$ cat config.mk
export PLATFORM = asap7
export DESIGN_NAME = npu_cmd_dispatch_flat
export DESIGN_NICKNAME = d
export VERILOG_FILES = /design/src/rtl/npu_cmd_dispatch_pkg.sv /design/src/rtl/npu_cmd_dispatch_if.sv /design/src/rtl/npu_cmd_dispatch_fifo.sv /design/src/rtl/npu_cmd_dispatch.sv /design/src/flat_wrapper.sv
export SDC_FILE = /design/constraint.sdc
export NUM_CORES = 1
export LEC_CHECK = 0
export ABC_AREA = 1
export BUFFER_PORTS_ARGS = -buffer_cell BUFx2_ASAP7_75t_R
export CORE_MARGIN = 1
export CORE_UTILIZATION = 38
export CORNER = BC
export CTS_CLUSTER_SIZE = 30
export DETAILED_ROUTE_END_ITERATION = 8
export SLEW_MARGIN = 20
export SYNTH_ARGS = -nofsm -noshare
export SYNTH_HDL_FRONTEND = slang
export SYNTH_SLANG_ARGS = --single-unit
$ cat constraint.sdc
# times in ps, capacitances in fF
create_clock -name clk -period 3610 [get_ports clk]
set_input_delay 541.5 -clock clk [delete_from_list [all_inputs] [get_ports clk]]
set_output_delay 541.5 -clock clk [all_outputs]
set_load 3 [all_outputs]
$ cat src/rtl/npu_cmd_dispatch_pkg.sv
// Shared types and constants for the NPU command dispatcher.
// Contents: command opcodes, FSM state codes, the 25-bit frame payload,
// error-bit indices and a tile address helper.
package npu_cmd_pkg;

  // Command opcodes carried in the frame cmd byte
  localparam logic [7:0] CMD_WR_TILE   = 8'h01;
  localparam logic [7:0] CMD_RD_TILE   = 8'h02;
  localparam logic [7:0] CMD_START_OP  = 8'h03;
  localparam logic [7:0] CMD_RD_STATUS = 8'h04;
  localparam logic [7:0] CMD_CLR_ERR   = 8'h05;

  // Dispatcher FSM state codes
  typedef logic [1:0] state_t;
  localparam state_t ST_IDLE      = 2'd0;
  localparam state_t ST_EXEC      = 2'd1;
  localparam state_t ST_WAIT_ACK  = 2'd2;
  localparam state_t ST_WAIT_DONE = 2'd3;

  // Decoded SPI frame as stored in the FIFO (25 bits)
  typedef struct packed {
    logic [7:0] cmd;
    logic [2:0] tile_i;
    logic [2:0] tile_j;
    logic [2:0] op_code;
    logic [7:0] data_in;
  } frame_t;

  // Bit positions inside the sticky err vector {tmo, ill, ovf}
  localparam int unsigned ERR_OVF = 0;
  localparam int unsigned ERR_ILL = 1;
  localparam int unsigned ERR_TMO = 2;

  // Tile store address {i,j} of a frame
  function automatic logic [5:0] tile_addr(input frame_t f);
    return {f.tile_i, f.tile_j};
  endfunction

endpackage

$ cat src/rtl/npu_cmd_dispatch_if.sv
// Bus bundle between the dispatcher and its neighbours (spi_slave frame
// side, compute engine request side, engine tile read port, status).
// slave  : the dispatcher's view.
// master : the view of whatever drives frames / acks and observes results.
interface npu_cmd_dispatch_if;
  logic       valid;
  logic [7:0] cmd;
  logic [2:0] tile_i;
  logic [2:0] tile_j;
  logic [2:0] op_code;
  logic [7:0] data_in;
  logic [7:0] data_out;
  logic       op_req;
  logic       op_ack;
  logic       op_done;
  logic [2:0] op_sel;
  logic [5:0] op_tile;
  logic [5:0] tile_rd_addr;
  logic [7:0] tile_rd_data;
  logic       busy;
  logic [2:0] err;

  modport slave (
    input  valid, cmd, tile_i, tile_j, op_code, data_in,
    input  op_ack, op_done, tile_rd_addr,
    output data_out, op_req, op_sel, op_tile, tile_rd_data, busy, err
  );

  modport master (
    output valid, cmd, tile_i, tile_j, op_code, data_in,
    output op_ack, op_done, tile_rd_addr,
    input  data_out, op_req, op_sel, op_tile, tile_rd_data, busy, err
  );
endinterface

$ cat src/rtl/npu_cmd_dispatch_fifo.sv
// Frame FIFO for the NPU command dispatcher.
// Ports: clk/rst (async active-high), push_i/pop_i, wdata_i (frame),
// rdata_c (head entry, combinational), full_c/empty_c (combinational flags),
// count_o (registered occupancy 0..DEPTH).
// The caller guarantees push_i is only asserted when not full or popping.
module npu_cmd_fifo
  import npu_cmd_pkg::*;
#(
  parameter  int unsigned DEPTH = 4,
  localparam int unsigned CW    = $clog2(DEPTH + 1)
) (
  input  logic          clk,
  input  logic          rst,
  input  logic          push_i,
  input  logic          pop_i,
  input  frame_t        wdata_i,
  output frame_t        rdata_c,
  output logic          full_c,
  output logic          empty_c,
  output logic [CW-1:0] count_o
);

  localparam int unsigned PW = $clog2(DEPTH);

  frame_t        mem_q [DEPTH];
  logic [PW-1:0] wr_ptr_q, rd_ptr_q;
  logic [CW-1:0] count_q;

  // Pointer increment with explicit modulo-DEPTH wrap
  function automatic logic [PW-1:0] next_ptr(input logic [PW-1:0] p);
    return (p == PW'(DEPTH - 1)) ? '0 : p + PW'(1);
  endfunction

  // Pointers and occupancy
  always_ff @(posedge clk or posedge rst) begin
    if (rst) begin
      wr_ptr_q <= '0;
      rd_ptr_q <= '0;
      count_q  <= '0;
    end else begin
      if (push_i) wr_ptr_q <= next_ptr(wr_ptr_q);
      if (pop_i)  rd_ptr_q <= next_ptr(rd_ptr_q);
      case ({push_i, pop_i})
        2'b10:   count_q <= count_q + CW'(1);
        2'b01:   count_q <= count_q - CW'(1);
        default: count_q <= count_q;
      endcase
    end
  end

  // Entry storage; contents are don't-care until written
  always_ff @(posedge clk) begin
    if (push_i) mem_q[wr_ptr_q] <= wdata_i;
  end

  assign rdata_c = mem_q[rd_ptr_q];
  assign full_c  = (count_q == CW'(DEPTH));
  assign empty_c = (count_q == '0);
  assign count_o = count_q;

endmodule

$ cat src/rtl/npu_cmd_dispatch.sv
// NPU command dispatcher: buffers decoded SPI frames, then executes them
// against an 8x8 byte tile store or the compute engine.
// Ports: clk, rst (async active-high), bus (npu_cmd_dispatch_if.slave):
//   frame in (valid/cmd/tile_i/tile_j/op_code/data_in), response data_out,
//   compute handshake (op_req/op_ack/op_done/op_sel/op_tile),
//   engine tile read (tile_rd_addr/tile_rd_data), busy, sticky err.
// Optional: NPU_DISPATCH_TIMEOUT_EN adds the TIMEOUT_CYCLES WAIT_DONE watchdog.
module npu_cmd_dispatch
  import npu_cmd_pkg::*;
#(
  parameter int unsigned FIFO_DEPTH = 4
`ifdef NPU_DISPATCH_TIMEOUT_EN
  , parameter int unsigned TIMEOUT_CYCLES = 4096
`endif
) (
  input  logic                    clk,
  input  logic                    rst,
  npu_cmd_dispatch_if.slave       bus
);

  localparam int unsigned CW = $clog2(FIFO_DEPTH + 1);

  frame_t        fifo_wdata, fifo_head;
  logic          fifo_push, fifo_pop, fifo_full, fifo_empty, fifo_ovf;
  logic [CW-1:0] fifo_count;

  state_t        state_q, state_d;
  frame_t        frame_q, frame_d;
  logic [7:0]    data_out_q, data_out_d;
  logic          op_req_q, op_req_d;
  logic [2:0]    op_sel_q, op_sel_d;
  logic [5:0]    op_tile_q, op_tile_d;
  logic [2:0]    err_q, err_d;
  logic          busy_q, busy_d;

  logic [7:0]    mem_q [64];
  logic          mem_we;
  logic [5:0]    mem_waddr;
  logic [7:0]    mem_wdata;

`ifdef NPU_DISPATCH_TIMEOUT_EN
  localparam int unsigned TW = $clog2(TIMEOUT_CYCLES);
  logic [TW-1:0] tmo_cnt_q, tmo_cnt_d;
`endif

  // Frame capture; a full FIFO still accepts when IDLE pops in the same cycle
  assign fifo_wdata = '{cmd: bus.cmd, tile_i: bus.tile_i, tile_j: bus.tile_j,
                        op_code: bus.op_code, data_in: bus.data_in};
  assign fifo_pop   = (state_q == ST_IDLE) && !fifo_empty;
  assign fifo_push  = bus.valid && (!fifo_full || fifo_pop);
  assign fifo_ovf   = bus.valid && fifo_full && !fifo_pop;

  npu_cmd_fifo #(.DEPTH(FIFO_DEPTH)) u_fifo (
    .clk     (clk),
    .rst     (rst),
    .push_i  (fifo_push),
    .pop_i   (fifo_pop),
    .wdata_i (fifo_wdata),
    .rdata_c (fifo_head),
    .full_c  (fifo_full),
    .empty_c (fifo_empty),
    .count_o (fifo_count)
  );

  // Next-state and output logic
  always_comb begin
    state_d    = state_q;
    frame_d    = frame_q;
    data_out_d = data_out_q;
    op_req_d   = op_req_q;
    op_sel_d   = op_sel_q;
    op_tile_d  = op_tile_q;
    err_d      = err_q;
    mem_we     = 1'b0;
    mem_waddr  = tile_addr(frame_q);
    mem_wdata  = frame_q.data_in;
`ifdef NPU_DISPATCH_TIMEOUT_EN
    tmo_cnt_d  = tmo_cnt_q;
`endif

    case (state_q)
      ST_IDLE: begin
        if (!fifo_empty) begin
          frame_d = fifo_head;
          state_d = ST_EXEC;
        end
      end

      ST_EXEC: begin
        state_d = ST_IDLE;
        case (frame_q.cmd)
          CMD_WR_TILE:   mem_we = 1'b1;
          CMD_RD_TILE:   data_out_d = mem_q[tile_addr(frame_q)];
          CMD_START_OP: begin
            op_req_d  = 1'b1;
            op_sel_d  = frame_q.op_code;
            op_tile_d = tile_addr(frame_q);
            state_d   = ST_WAIT_ACK;
          end
          CMD_RD_STATUS: data_out_d = {1'b1, err_q[ERR_TMO], err_q[ERR_ILL],
                                       err_q[ERR_OVF], 1'b0, 3'(fifo_count)};
          CMD_CLR_ERR:   err_d = '0;
          default:       err_d[ERR_ILL] = 1'b1;
        endcase
      end

      ST_WAIT_ACK: begin
        if (bus.op_ack) begin
          op_req_d = 1'b0;
          state_d  = bus.op_done ? ST_IDLE : ST_WAIT_DONE;
`ifdef NPU_DISPATCH_TIMEOUT_EN
          tmo_cnt_d = '0;
`endif
        end
      end

      ST_WAIT_DONE: begin
        if (bus.op_done) begin
          state_d = ST_IDLE;
`ifdef NPU_DISPATCH_TIMEOUT_EN
        end else if (tmo_cnt_q == TW'(TIMEOUT_CYCLES - 1)) begin
          err_d[ERR_TMO] = 1'b1;
          state_d        = ST_IDLE;
        end else begin
          tmo_cnt_d = tmo_cnt_q + TW'(1);
`endif
        end
      end

      default: state_d = ST_IDLE;
    endcase

    // Overflow applied last so it survives a CLR_ERR in the same cycle
    if (fifo_ovf) err_d[ERR_OVF] = 1'b1;

    busy_d = (state_d != ST_IDLE);
  end

  // State and output registers
  always_ff @(posedge clk or posedge rst) begin
    if (rst) begin
      state_q    <= ST_IDLE;
      frame_q    <= '0;
      data_out_q <= '0;
      op_req_q   <= 1'b0;
      op_sel_q   <= '0;
      op_tile_q  <= '0;
      err_q      <= '0;
      busy_q     <= 1'b0;
`ifdef NPU_DISPATCH_TIMEOUT_EN
      tmo_cnt_q  <= '0;
`endif
    end else begin
      state_q    <= state_d;
      frame_q    <= frame_d;
      data_out_q <= data_out_d;
      op_req_q   <= op_req_d;
      op_sel_q   <= op_sel_d;
      op_tile_q  <= op_tile_d;
      err_q      <= err_d;
      busy_q     <= busy_d;
`ifdef NPU_DISPATCH_TIMEOUT_EN
      tmo_cnt_q  <= tmo_cnt_d;
`endif
    end
  end

  // 8x8 tile store, cleared by reset
  always_ff @(posedge clk or posedge rst) begin
    if (rst) begin
      for (int k = 0; k < 64; k++) mem_q[k] <= '0;
    end else if (mem_we) begin
      mem_q[mem_waddr] <= mem_wdata;
    end
  end

  assign bus.data_out     = data_out_q;
  assign bus.op_req       = op_req_q;
  assign bus.op_sel       = op_sel_q;
  assign bus.op_tile      = op_tile_q;
  assign bus.busy         = busy_q;
  assign bus.err          = err_q;
  assign bus.tile_rd_data = mem_q[bus.tile_rd_addr];

endmodule

$ cat src/flat_wrapper.sv
// flat-port wrapper written by rule: the top's interface ports become plain ports
module npu_cmd_dispatch_flat import npu_cmd_pkg::*;
#(
  parameter int unsigned FIFO_DEPTH = 4

)
  (clk, rst, bus_valid, bus_cmd, bus_tile_i, bus_tile_j, bus_op_code, bus_data_in, bus_op_ack, bus_op_done, bus_tile_rd_addr, bus_data_out, bus_op_req, bus_op_sel, bus_op_tile, bus_tile_rd_data, bus_busy, bus_err);
  npu_cmd_dispatch_if bus_i ();
  input  logic clk;
  input  logic rst;
  input wire logic [$bits(bus_i.valid)-1:0] bus_valid;
  input wire logic [$bits(bus_i.cmd)-1:0] bus_cmd;
  input wire logic [$bits(bus_i.tile_i)-1:0] bus_tile_i;
  input wire logic [$bits(bus_i.tile_j)-1:0] bus_tile_j;
  input wire logic [$bits(bus_i.op_code)-1:0] bus_op_code;
  input wire logic [$bits(bus_i.data_in)-1:0] bus_data_in;
  input wire logic [$bits(bus_i.op_ack)-1:0] bus_op_ack;
  input wire logic [$bits(bus_i.op_done)-1:0] bus_op_done;
  input wire logic [$bits(bus_i.tile_rd_addr)-1:0] bus_tile_rd_addr;
  output wire logic [$bits(bus_i.data_out)-1:0] bus_data_out;
  output wire logic [$bits(bus_i.op_req)-1:0] bus_op_req;
  output wire logic [$bits(bus_i.op_sel)-1:0] bus_op_sel;
  output wire logic [$bits(bus_i.op_tile)-1:0] bus_op_tile;
  output wire logic [$bits(bus_i.tile_rd_data)-1:0] bus_tile_rd_data;
  output wire logic [$bits(bus_i.busy)-1:0] bus_busy;
  output wire logic [$bits(bus_i.err)-1:0] bus_err;
  assign bus_i.valid = bus_valid;
  assign bus_i.cmd = bus_cmd;
  assign bus_i.tile_i = bus_tile_i;
  assign bus_i.tile_j = bus_tile_j;
  assign bus_i.op_code = bus_op_code;
  assign bus_i.data_in = bus_data_in;
  assign bus_i.op_ack = bus_op_ack;
  assign bus_i.op_done = bus_op_done;
  assign bus_i.tile_rd_addr = bus_tile_rd_addr;
  assign bus_data_out = bus_i.data_out;
  assign bus_op_req = bus_i.op_req;
  assign bus_op_sel = bus_i.op_sel;
  assign bus_op_tile = bus_i.op_tile;
  assign bus_tile_rd_data = bus_i.tile_rd_data;
  assign bus_busy = bus_i.busy;
  assign bus_err = bus_i.err;
  npu_cmd_dispatch #(.FIFO_DEPTH(FIFO_DEPTH)) u_core (.clk(clk), .rst(rst), .bus(bus_i));
endmodule
Word level (Yosys, flattened, before mapping) --
Memories as Yosys holds them, arrays and structs flattened. A register that Yosys moved wholly into a read port is not among the register bits. Cells that the tools add are included.
Cells by class: reduce and logical (&&, ||, !) cells 24, bitwise logic cells 4, add/subtract/negate cells 4, magnitude comparators 3, muxes and demuxes 30, equality and inequality tests 15
Operators with widths (number):
- $bwmux 512 | 1
- $bmux 8 s6 | 2
- $demux 8 s6 | 1
- $mux 8 | 5
- $eq 8x2->1 const B | 2
- $eq 8x3->1 const B | 2
- $pmux 8 s2 | 1
- $ge 7x7->1 const B | 2
- $mux 2 | 7
- $not 6->7 | 2
- $reduce_bool 2->1 | 6
- $eq 2x2->1 const B | 5
- $reduce_and 2->1 | 5
- $mux 1 | 9
- $eq 8x1->1 const B | 1
- $pmux 2 s4 | 1
- $lt 7x1->1 const B | 1
- $pmux 3 s2 | 1
- $logic_and 1x1->1 | 5
- $add 2x1->2 const B | 2
- $eq 2x1->1 const B | 2
- $ne 2x2->1 const B | 2
- $pmux 1 s2 | 2
- $reduce_or 4->1 | 1
- other kinds (9) | 12
Word-level totals: register bits 542, output and inout port bits 30, input bits 36, RAM bits 100, memories kept 1, logic and storage cells 156
Memory list:
- u_core.u_fifo.mem_q | words 4, width 25, read ports 1, clocked after memory_dff 1, write ports 1, RTL line npu_cmd_dispatch_fifo.sv:25 | frame_t mem_q [DEPTH];

Longest topological paths before layout --
Gate-level depths: netlist (run 1).
depth in word-level cells 7, gate-level depth with buffers 13, mapped depth without buffers 10

Hierarchy --
From an unflattened synthesis (run 1), not the netlist that was laid out.
Unflattened totals: cells, all modules 4827, area, all modules 640.776 µm²
By module, submodules not included:
- npu_cmd_dispatch | sequential area each 212.285 µm², cells an instance 4260, area each 566.331 µm², times used 1
- npu_cmd_fifo | sequential area each 31.814 µm², cells an instance 567, area each 74.445 µm², times used 1

Worst setup path before layout (run 1) --
Ideal clock, no wire load.
path type in2out, start point in bus_tile_rd_addr[0], end point out bus_tile_rd_data[2], stages on the path 12, slack 2346.3 ps, data arrival time 722.2 ps, buffers on the path 3, path through BUFx2 -> INVx1 -> BUFx2 -> BUFx2 -> NAND2x1 -> AOI21x1 -> AOI21x1 -> AOI21x1 -> OAI21x1 -> AOI21x1 -> OAI21x1 -> NAND2x1
On the way: longest elaborated chain between the ends 4
Ends and longest elaborated chain:
- start: declaration | RTL line flat_wrapper.sv:19 | input wire logic [$bits(bus_i.tile_rd_addr)-1:0] bus_tile_rd_addr;
- $not 6->7 (implied by the code) | RTL line npu_cmd_dispatch.sv:183 | assign bus.tile_rd_data = mem_q[bus.tile_rd_addr];
- $bmux 8 s6 | RTL line npu_cmd_dispatch.sv:183
- $mux 8 (implied by the code) (2 in series) | RTL line npu_cmd_dispatch.sv:183
- end: declaration | RTL line flat_wrapper.sv:24 | output wire logic [$bits(bus_i.tile_rd_data)-1:0] bus_tile_rd_data;
Every way passes these cells. The select of a mux whose other input is x is not followed.

Final worst setup path (run 1) --
start point in bus_tile_rd_addr[1], end point out bus_tile_rd_data[2]
The elaborated chain is that of the path after synthesis.

==> results of run 1 <==
==> metrics by stage <==
step / hold WS, ps / instances
6_report: 37.89 / 5551
2_1_floorplan: 36.84 / 5346
4_1_cts: 38.31 / 5546
3_5_place_dp: 38.16 / 5472
5_1_grt: 39.11 / 5551
3_3_place_gp: 38.03 / 5472
==> state kept, by name, summed over array words and instances (netlist names) <==
signal / cells
u_core.bus.busy: 1
u_core.bus.data_out: 8
u_core.bus.err: 2
u_core.bus.op_req: 1
u_core.bus.op_sel: 3
u_core.bus.op_tile: 6
u_core.frame_q: 17
u_core.mem_q: 512
u_core.mem_wdata: 8
u_core.state_q: 2
u_core.u_fifo.count_o: 3
u_core.u_fifo.mem_q: 100
u_core.u_fifo.rd_ptr_q: 2
u_core.u_fifo.wr_ptr_q: 2
==> path summary, 6_finish.rpt <==
path / endpoint / slack [ps] / cells past startpoint
hold / removal: u_core.mem_q[342] / 38 / 1
setup reg to reg: u_core.mem_q[379] / 3080 / 6
hold reg to reg: u_core.mem_q[342] / 38 / 1
setup / recovery: bus_tile_rd_data[2] / 1963 / 14
max in group asynchronous: u_core.mem_q[401] / 2884 / 4
min in group asynchronous: u_core.bus.data_out[0] / 470 / 2
==> cells by family after synthesis <==
logic type | Yosys count | synth area share [%]
xor+xnor | 7 | 0.1705
other cells | 2 | 0.01329
flops | 667 | 37.08
buf+inv | 704 | 8.494
simple gates | 1780 | 26.60
compound gates | 1620 | 27.64
==> final cells by class <==
class | instances | share of cell area, %
clock buffers | 53 | 2.036
clock inverters | 21 | 0.4555
inverters | 336 | 2.220
multi-input cells | 3407 | 52.53
flip-flops and latches | 667 | 35.80
well taps | 383 | 1.638
tie cells | 568 | 3.644
repair buffers | 116 | 1.674
==> layout by cell type (no fill, tap or decap), types with 85 or more instances in the layout <==
cell	n
NAND2x1	1092
AO21x1	239
OAI21x1	744
AOI21x1	294
DFFHQNx1	100
TIEHIx1	567
INVx1	319
NAND3x1	85
NAND2x2	146
DFFASRHQNx1	567
NOR2x1	279
OA21x2	230
==> metal layers <==
layer  vias to the layer above  track usage, %  wire, um
M1                       15683               -         -
M2                       25891           25.48      6535
M3                        2383           21.36      8258
M4                         156           1.895      1500
M5                           0           1.217       239
M6                           0               0         0
M7                           -               0         0
==> power by group through the flow <==
| stage | Sequential, uW | Clock [uW] | Combinational, uW |
|---|---|---|---|
| floorplan | 275 | 0 | 466 |
| global placement | 284 | 0 | 522 |
| detailed placement | 284 | 0 | 524 |
| CTS | 279 | 230 | 525 |
| global route | 280 | 239 | 553 |
| finish | 278 | 228 | 536 |
==> impl_summary.md, run 1 <==
Pwr
The switching power is 508.9 uW. Net switching is 48.82% of the power. In this run, flip-flops and latches consume about a quarter of the power. Summed over all cells, the static leakage comes to around 0.35 uW.

The cell internal power dissipation is ~530 uW. The clock group share of total power is a little over a fifth. IR analysis of the VDD net gives a maximum drop of between 0.0006 and 0.0007 V.

The ratio of total power to cell area is between 1500 and 2000 nW/um^2. Combinational logic burns just over 50% of the power. The power consumption is roughly 1000 uW.

Drt
The first routing iteration left 769 violations. The average wire length per cell after detail routing is 2.979 um. Once detail routing completed, the nets flagged for antenna violations numbered 0. The DRC violation count after routing is 0. The total wirelength of the detailed-routed design is between 15 and 20 mm. The via total after detailed routing is 44113.

Before antenna repair, the detailed router went through 4 iterations. Using the TritonRoute via totals, the vias-per-cell ratio works out to 7.947.

Job
Max-cap violations in this run came to 0.

Synthesis
The synthesized netlist occupies a cell area of between 600 and 700 um^2. Of the synthesized area, sequential elements account for ~37%. Counting instances in the post-synthesis netlist gives the leading cell types as 1092 x NAND2x1, 744 x OAI21x1, 567 x DFFASRHQNx1. The average instance in the mapped netlist occupies between 0.1 and 0.15 um^2. The count of mapped cells out of synthesis is 4780. The top cell type by area accounts for roughly a third of the synthesized area. Synthesis instantiated 40 different standard cells from the library. Yosys attributes the largest share of cell area to DFFASRHQNx1 33%, NAND2x1 15%, OAI21x1 13%. The count of yosys warnings during synthesis is 1. The post-synthesis async set-or-reset flop share is 85.01%. After synthesis the netlist holds a flip-flop and latch count of between 600 and 700. The leading cell type by number of instances after synthesis is NAND2x1. The biggest area contributor in the post-synthesis netlist is DFFASRHQNx1. The most common flop cell mapped by yosys is DFFASRHQNx1.

Timing
The clock arrives with ~16 ps of skew. The transition time at the pin with the least slew margin is around 300 ps. Setup repair after global routing left no endpoint under its margin. The final critical-path required period is between 1500 and 2000 ps. The worst max-slew margin expressed relative to the limit is 7.551%.

The total count of max-transition violations in the final report came to 0. The final sum of negative setup slack is 0 ps. For this run, the top clock speed supported by timing is approximately 610 MHz.

Setup violations remaining at the end of the flow were counted as 0. The final hold violation count is 0. The share of the cycle needed by the critical path after routing is 45.63%. Once routing completed, OpenROAD measured the worst setup slack at 1963 ps.

Clock network
The number of buffers inserted by hold repair at cts is 0. TritonCTS built the clock tree. The number of clock buffers added by TritonCTS is 40. The number of setup buffers added after CTS is 0.

After clock tree synthesis, the clock-pin slew on the worst setup and hold paths is 13 ps. No sink is reached through more buffers than the 3 on the longest clock path. The cell at the root of the clock tree is BUFx8. The number of H-tree levels is 2. The number of clock sinks is 667. The post-cts gate resize count is 0. At the later pin of the worst-skew pair, clock insertion delay measures about 87 ps.

Outcome
The run finished with clean final reports.

Critical path
The critical path contains buffers and inverters numbering 7 combined. The cell family with the largest share of critical-path delay is buffers and inverters. The startpoint class of the critical path is a primary input. STA classifies the critical path endpoint as a primary output. The worst register-to-register path begins at u_core.frame_q[11]. The largest stage delay on the critical path is 83 ps. For the worst setup path, the data required time is 3069 ps. The highest net fanout along the worst path is between 80 and 90. The slowest cell on the critical path is INVx3. The critical path goes through BUFx2 > BUFx6f > INVx3 > BUFx3 > BUFx3 > BUFx3 > AO21x1 > OAI21x1 > NOR2x1 > OAI21x1 > AOI21x1 > OAI21x1 > NAND2x1 > BUFx2. Data on the critical path arrives at its endpoint at approximately 1100 ps. In this run the worst setup path begins at bus_tile_rd_addr[1]. The critical path class is primary input to primary output.

Global routing
The aggregate global-route resource usage is 10.27%. The total overflow reported by the global router is 0. The first global-routing pass estimated 24.05 mm of wire. The number of global-route vias before repair is about 38000. Entering global routing, the biggest net connects 108 pins.

Place
The count of buffers added on input and output ports is 64. The pre-CTS setup slack is about 2000 ps. Detailed placement finished with a half-perimeter wire length of roughly 11 mm. At the end of routability-driven placement, the weighted congestion stood at ~0.57. The placed instances occupy a cell area of ~660 um^2.

Floorplan
For this configuration, the core starts out at a cell density of between 30% and 40%. The core region is about 1700 um^2. The die covers 1903 um^2. The cell row count is roughly 150. During I/O placement, the number of pins put on the boundary was 66. The die is 43.62 um wide. The vertical die dimension is between 40 and 50 um.

Finish
From synthesis to final layout, the design area changed by 3.577%. The number of filler cells placed in the layout is about 8600. The post-route netlist has 14.47% of its cells at a drive strength greater than 1.

At the end of the flow, the number of nets in the layout was ~5200. The multi-input combinational cells in the finished layout cover a total of 358.2 um^2. The cell area after layout is roughly 680 um^2. Summing all flip-flop and latch instances after layout gives ~240 um^2. The utilization of the core after routing is 39.69%. The number of antenna diodes in the final layout is 0.

Min path
The startpoint identified for the worst hold timing path is u_core.mem_q[342]. The path class of the tightest hold or removal check is register to register.
Power figures use the tool's default switching activity.
==> inputs of run 2 (changes only) <==
clock period = 1516 ps   (was 3610 ps; I/O delays follow)
==> impl_summary.md, run 2 (same netlist as run 1, synthesis figures left out) <==
Outcome
The flow ran to the end, and the final reports show no timing, DRC or antenna violations.

Finish
The largest registers in the layout are u_core.mem_q (512), u_core.u_fifo.mem_q (100), u_core.frame_q (17). The number of flip-flops in the largest register is 512. The largest register by flop count is u_core.mem_q. The library cell used most frequently in the layout, excluding fill and tap cells, is NAND2x1. At the end of the flow, the number of nets in the layout was roughly 5200.

The number of filler cells placed in the layout is roughly 8600. The sequential cell area is around 240 um^2. The area growth from synthesis to layout is 3.615%. Cells with a size suffix above 1 make up between 10 and 15% of the layout. The multi-input combinational cell area is 358.2 um^2. Leaving out fill and tap cells, the most frequent cells in the layout are 1092 x NAND2x1, 744 x OAI21x1, 567 x DFFASRHQNx1, 567 x TIEHIx1, 319 x INVx1. The count of antenna diodes in the layout is 0. The cell area after layout is 682.1 um^2.

Global routing
The total overflow left after global routing is 0. Entering global routing, the biggest net connects approximately 100 pins. The first global-routing pass estimated around 24 mm of wire. The number of global-route vias before repair is about 38000. Global routing used a little over a tenth of the available tracks.

Place
The instance area at placement is ~660 um^2. The final weighted congestion of routability-driven global placement is about 0.58. Detailed placement ended at an HPWL of around 11 mm.

The number of port buffers is 64.

Timing
The share of the cycle needed by the critical path after routing is between 60% and 70%. The setup skew after layout is between 10 and 15 ps. The worst max-slew margin expressed relative to the limit is between 10% and 20%. Subtracting the final worst setup slack from the clock period gives between 900 and 1000 ps. The final sum of negative setup slack is 0 ps. The maximum clock rate is about 1100 MHz. Setup repair after global routing left no endpoint under its margin. The hold slack is 38.04 ps.

The total count of max-transition violations in the final report is 0. The transition time at the pin with the least slew margin is approximately 270 ps. The total setup violations reported at the end of the flow is 0. The final hold violation count was 0.

Pwr
The worst IR drop on VDD is between 0.0015 and 0.002 V. The cell leakage power is approximately 0.35 uW. The ratio of total power to cell area is between 3000 and 4000 nW/um^2.

The power consumption is between 2000 and 2500 uW.

Clock network
After clock tree synthesis, the clock-pin slew on the worst setup and hold paths is 14 ps. The clock passes through at most 3 buffers. The post-cts gate resize count is 0. The number of H-tree levels is 2. The count of buffers added by post-CTS timing repair for setup is 0.

Hold repair after CTS inserted 0 buffers. The number of CTS-inserted buffers is 39. The clock drives between 600 and 700 sinks. The TritonCTS clock tree is built. For the worst-skew pair, the clock arrives at the later sink with an insertion delay of roughly 81 ps. The tree is rooted in a BUFx8.

Job
Across the run, the number of max-cap violations was 0.

Min path
The startpoint identified for the worst hold timing path is u_core.mem_q[18]. The number of stages on the worst hold path is 1. The endpoint of the worst hold-timing path is u_core.mem_q[18]. The class of the worst hold path is register to register.

Floorplan
The horizontal die dimension is 43.62 um. The floorplan step defined a core boundary enclosing roughly 1700 um^2. For this configuration, the core starts out at a cell density of 38.32%.

In this run the core area contains between 150 and 200 standard-cell rows. The vertical die dimension is between 40 and 50 um. The number of I/O pins is 66. The die covers 1903 um^2.

Drt
The total wirelength of the detailed-routed design is 16.83 mm. After detailed routing, the average wire length per cell comes to around 3.0 um. For this block, the initial DRC count from the detailed router was about 760. The number of nets with antenna violations after routing is 0.

The number of vias per cell is 8.013. The via total after detailed routing is ~44000. After detailed routing, the number of remaining DRC violations is 0.

The first detailed-routing pass took 4 iterations.

Critical path
The critical path class is primary input to primary output. The worst reg2reg path depth is 8. The highest net fanout along the worst path is 76. STA classifies the critical path endpoint as a primary output. The data arrival time at the worst-slack endpoint is 715 ps. The reg-to-reg startpoint is u_core.frame_q[13]. The worst setup path is launched from a primary input. At the worst endpoint, the required time is approximately 1300 ps. In this run the register-to-register setup slack is 994 ps. The destination of the worst register-to-register timing path is u_core.mem_q[363].
-- run 2: cell count changes in the layout (fill, tap and decap cells not counted), moves of 2 or more --
cell / previous run / this run
INVx4: 3 / 6
BUFx24: 0 / 2
INVx3: 16 / 9
BUFx16f: 40 / 43
CKINVDCx20: 2 / 0
INVx2: 9 / 12
BUFx12: 4 / 2
BUFx8: 7 / 11
-- run 2: worst max-delay path, cell delays in order --
cell and delay [ps]:
BUFx2 70, INVx3 80, BUFx16f 40, BUFx6f 28, AOI21x1 34, AOI22x1 11, AOI21x1 13, OAI21x1 18
AOI21x1 14, OAI21x1 16, NAND2x1 23, BUFx2 21
-- run 2: power by group --
group          total [uW]  internal [uW]  switching (uW)
Sequential            655            584            71.1
Clock                 540            281             259
Combinational        1280            411             870
-- run 2: area by class of cell --
| cell class | count | share of cell area, % |
|---|---|---|
| Tie cell | 568 | 3.643 |
| Clock inverter | 17 | 0.2565 |
| Tap cell | 383 | 1.637 |
| Sequential cell | 667 | 35.79 |
| Timing Repair Buffer | 117 | 1.781 |
| Inverter | 336 | 2.219 |
| Clock buffer | 55 | 2.163 |
| Multi-Input combinational cell | 3407 | 52.51 |
-- run 2: stage by stage --
step | instances | util, % | setup slack, ps
global placement | 5470 | 38.60 | 623.2
detailed placement | 5470 | 38.60 | 625.4
floorplan | 5346 | - | 195.8
CTS | 5542 | 39.56 | 625.3
finish | 5550 | 39.71 | 573.1
global route | 5550 | 39.71 | 563.5
-- run 2: metal layers --
layer	track usage (%)	up-vias	wire, um
M1	-	15682	-
M2	26.16	26186	6685
M3	21.37	2417	8308
M4	1.781	186	1497
M5	1.522	2	332
M6	0	0	2
M7	0	-	0
-- run 2: worst max-delay path by stage --
stage                              from             endpoint  slack, ps  depth (start not counted)
global route        bus_tile_rd_addr[1]  bus_tile_rd_data[1]        564                         12
floorplan                           rst      u_core.bus.busy        196                          1
finish              bus_tile_rd_addr[1]  bus_tile_rd_data[1]        573                         12
detailed placement  bus_tile_rd_addr[1]  bus_tile_rd_data[4]        625                         11
global placement    bus_tile_rd_addr[1]  bus_tile_rd_data[2]        623                         11
CTS                 bus_tile_rd_addr[1]  bus_tile_rd_data[4]        625                         11
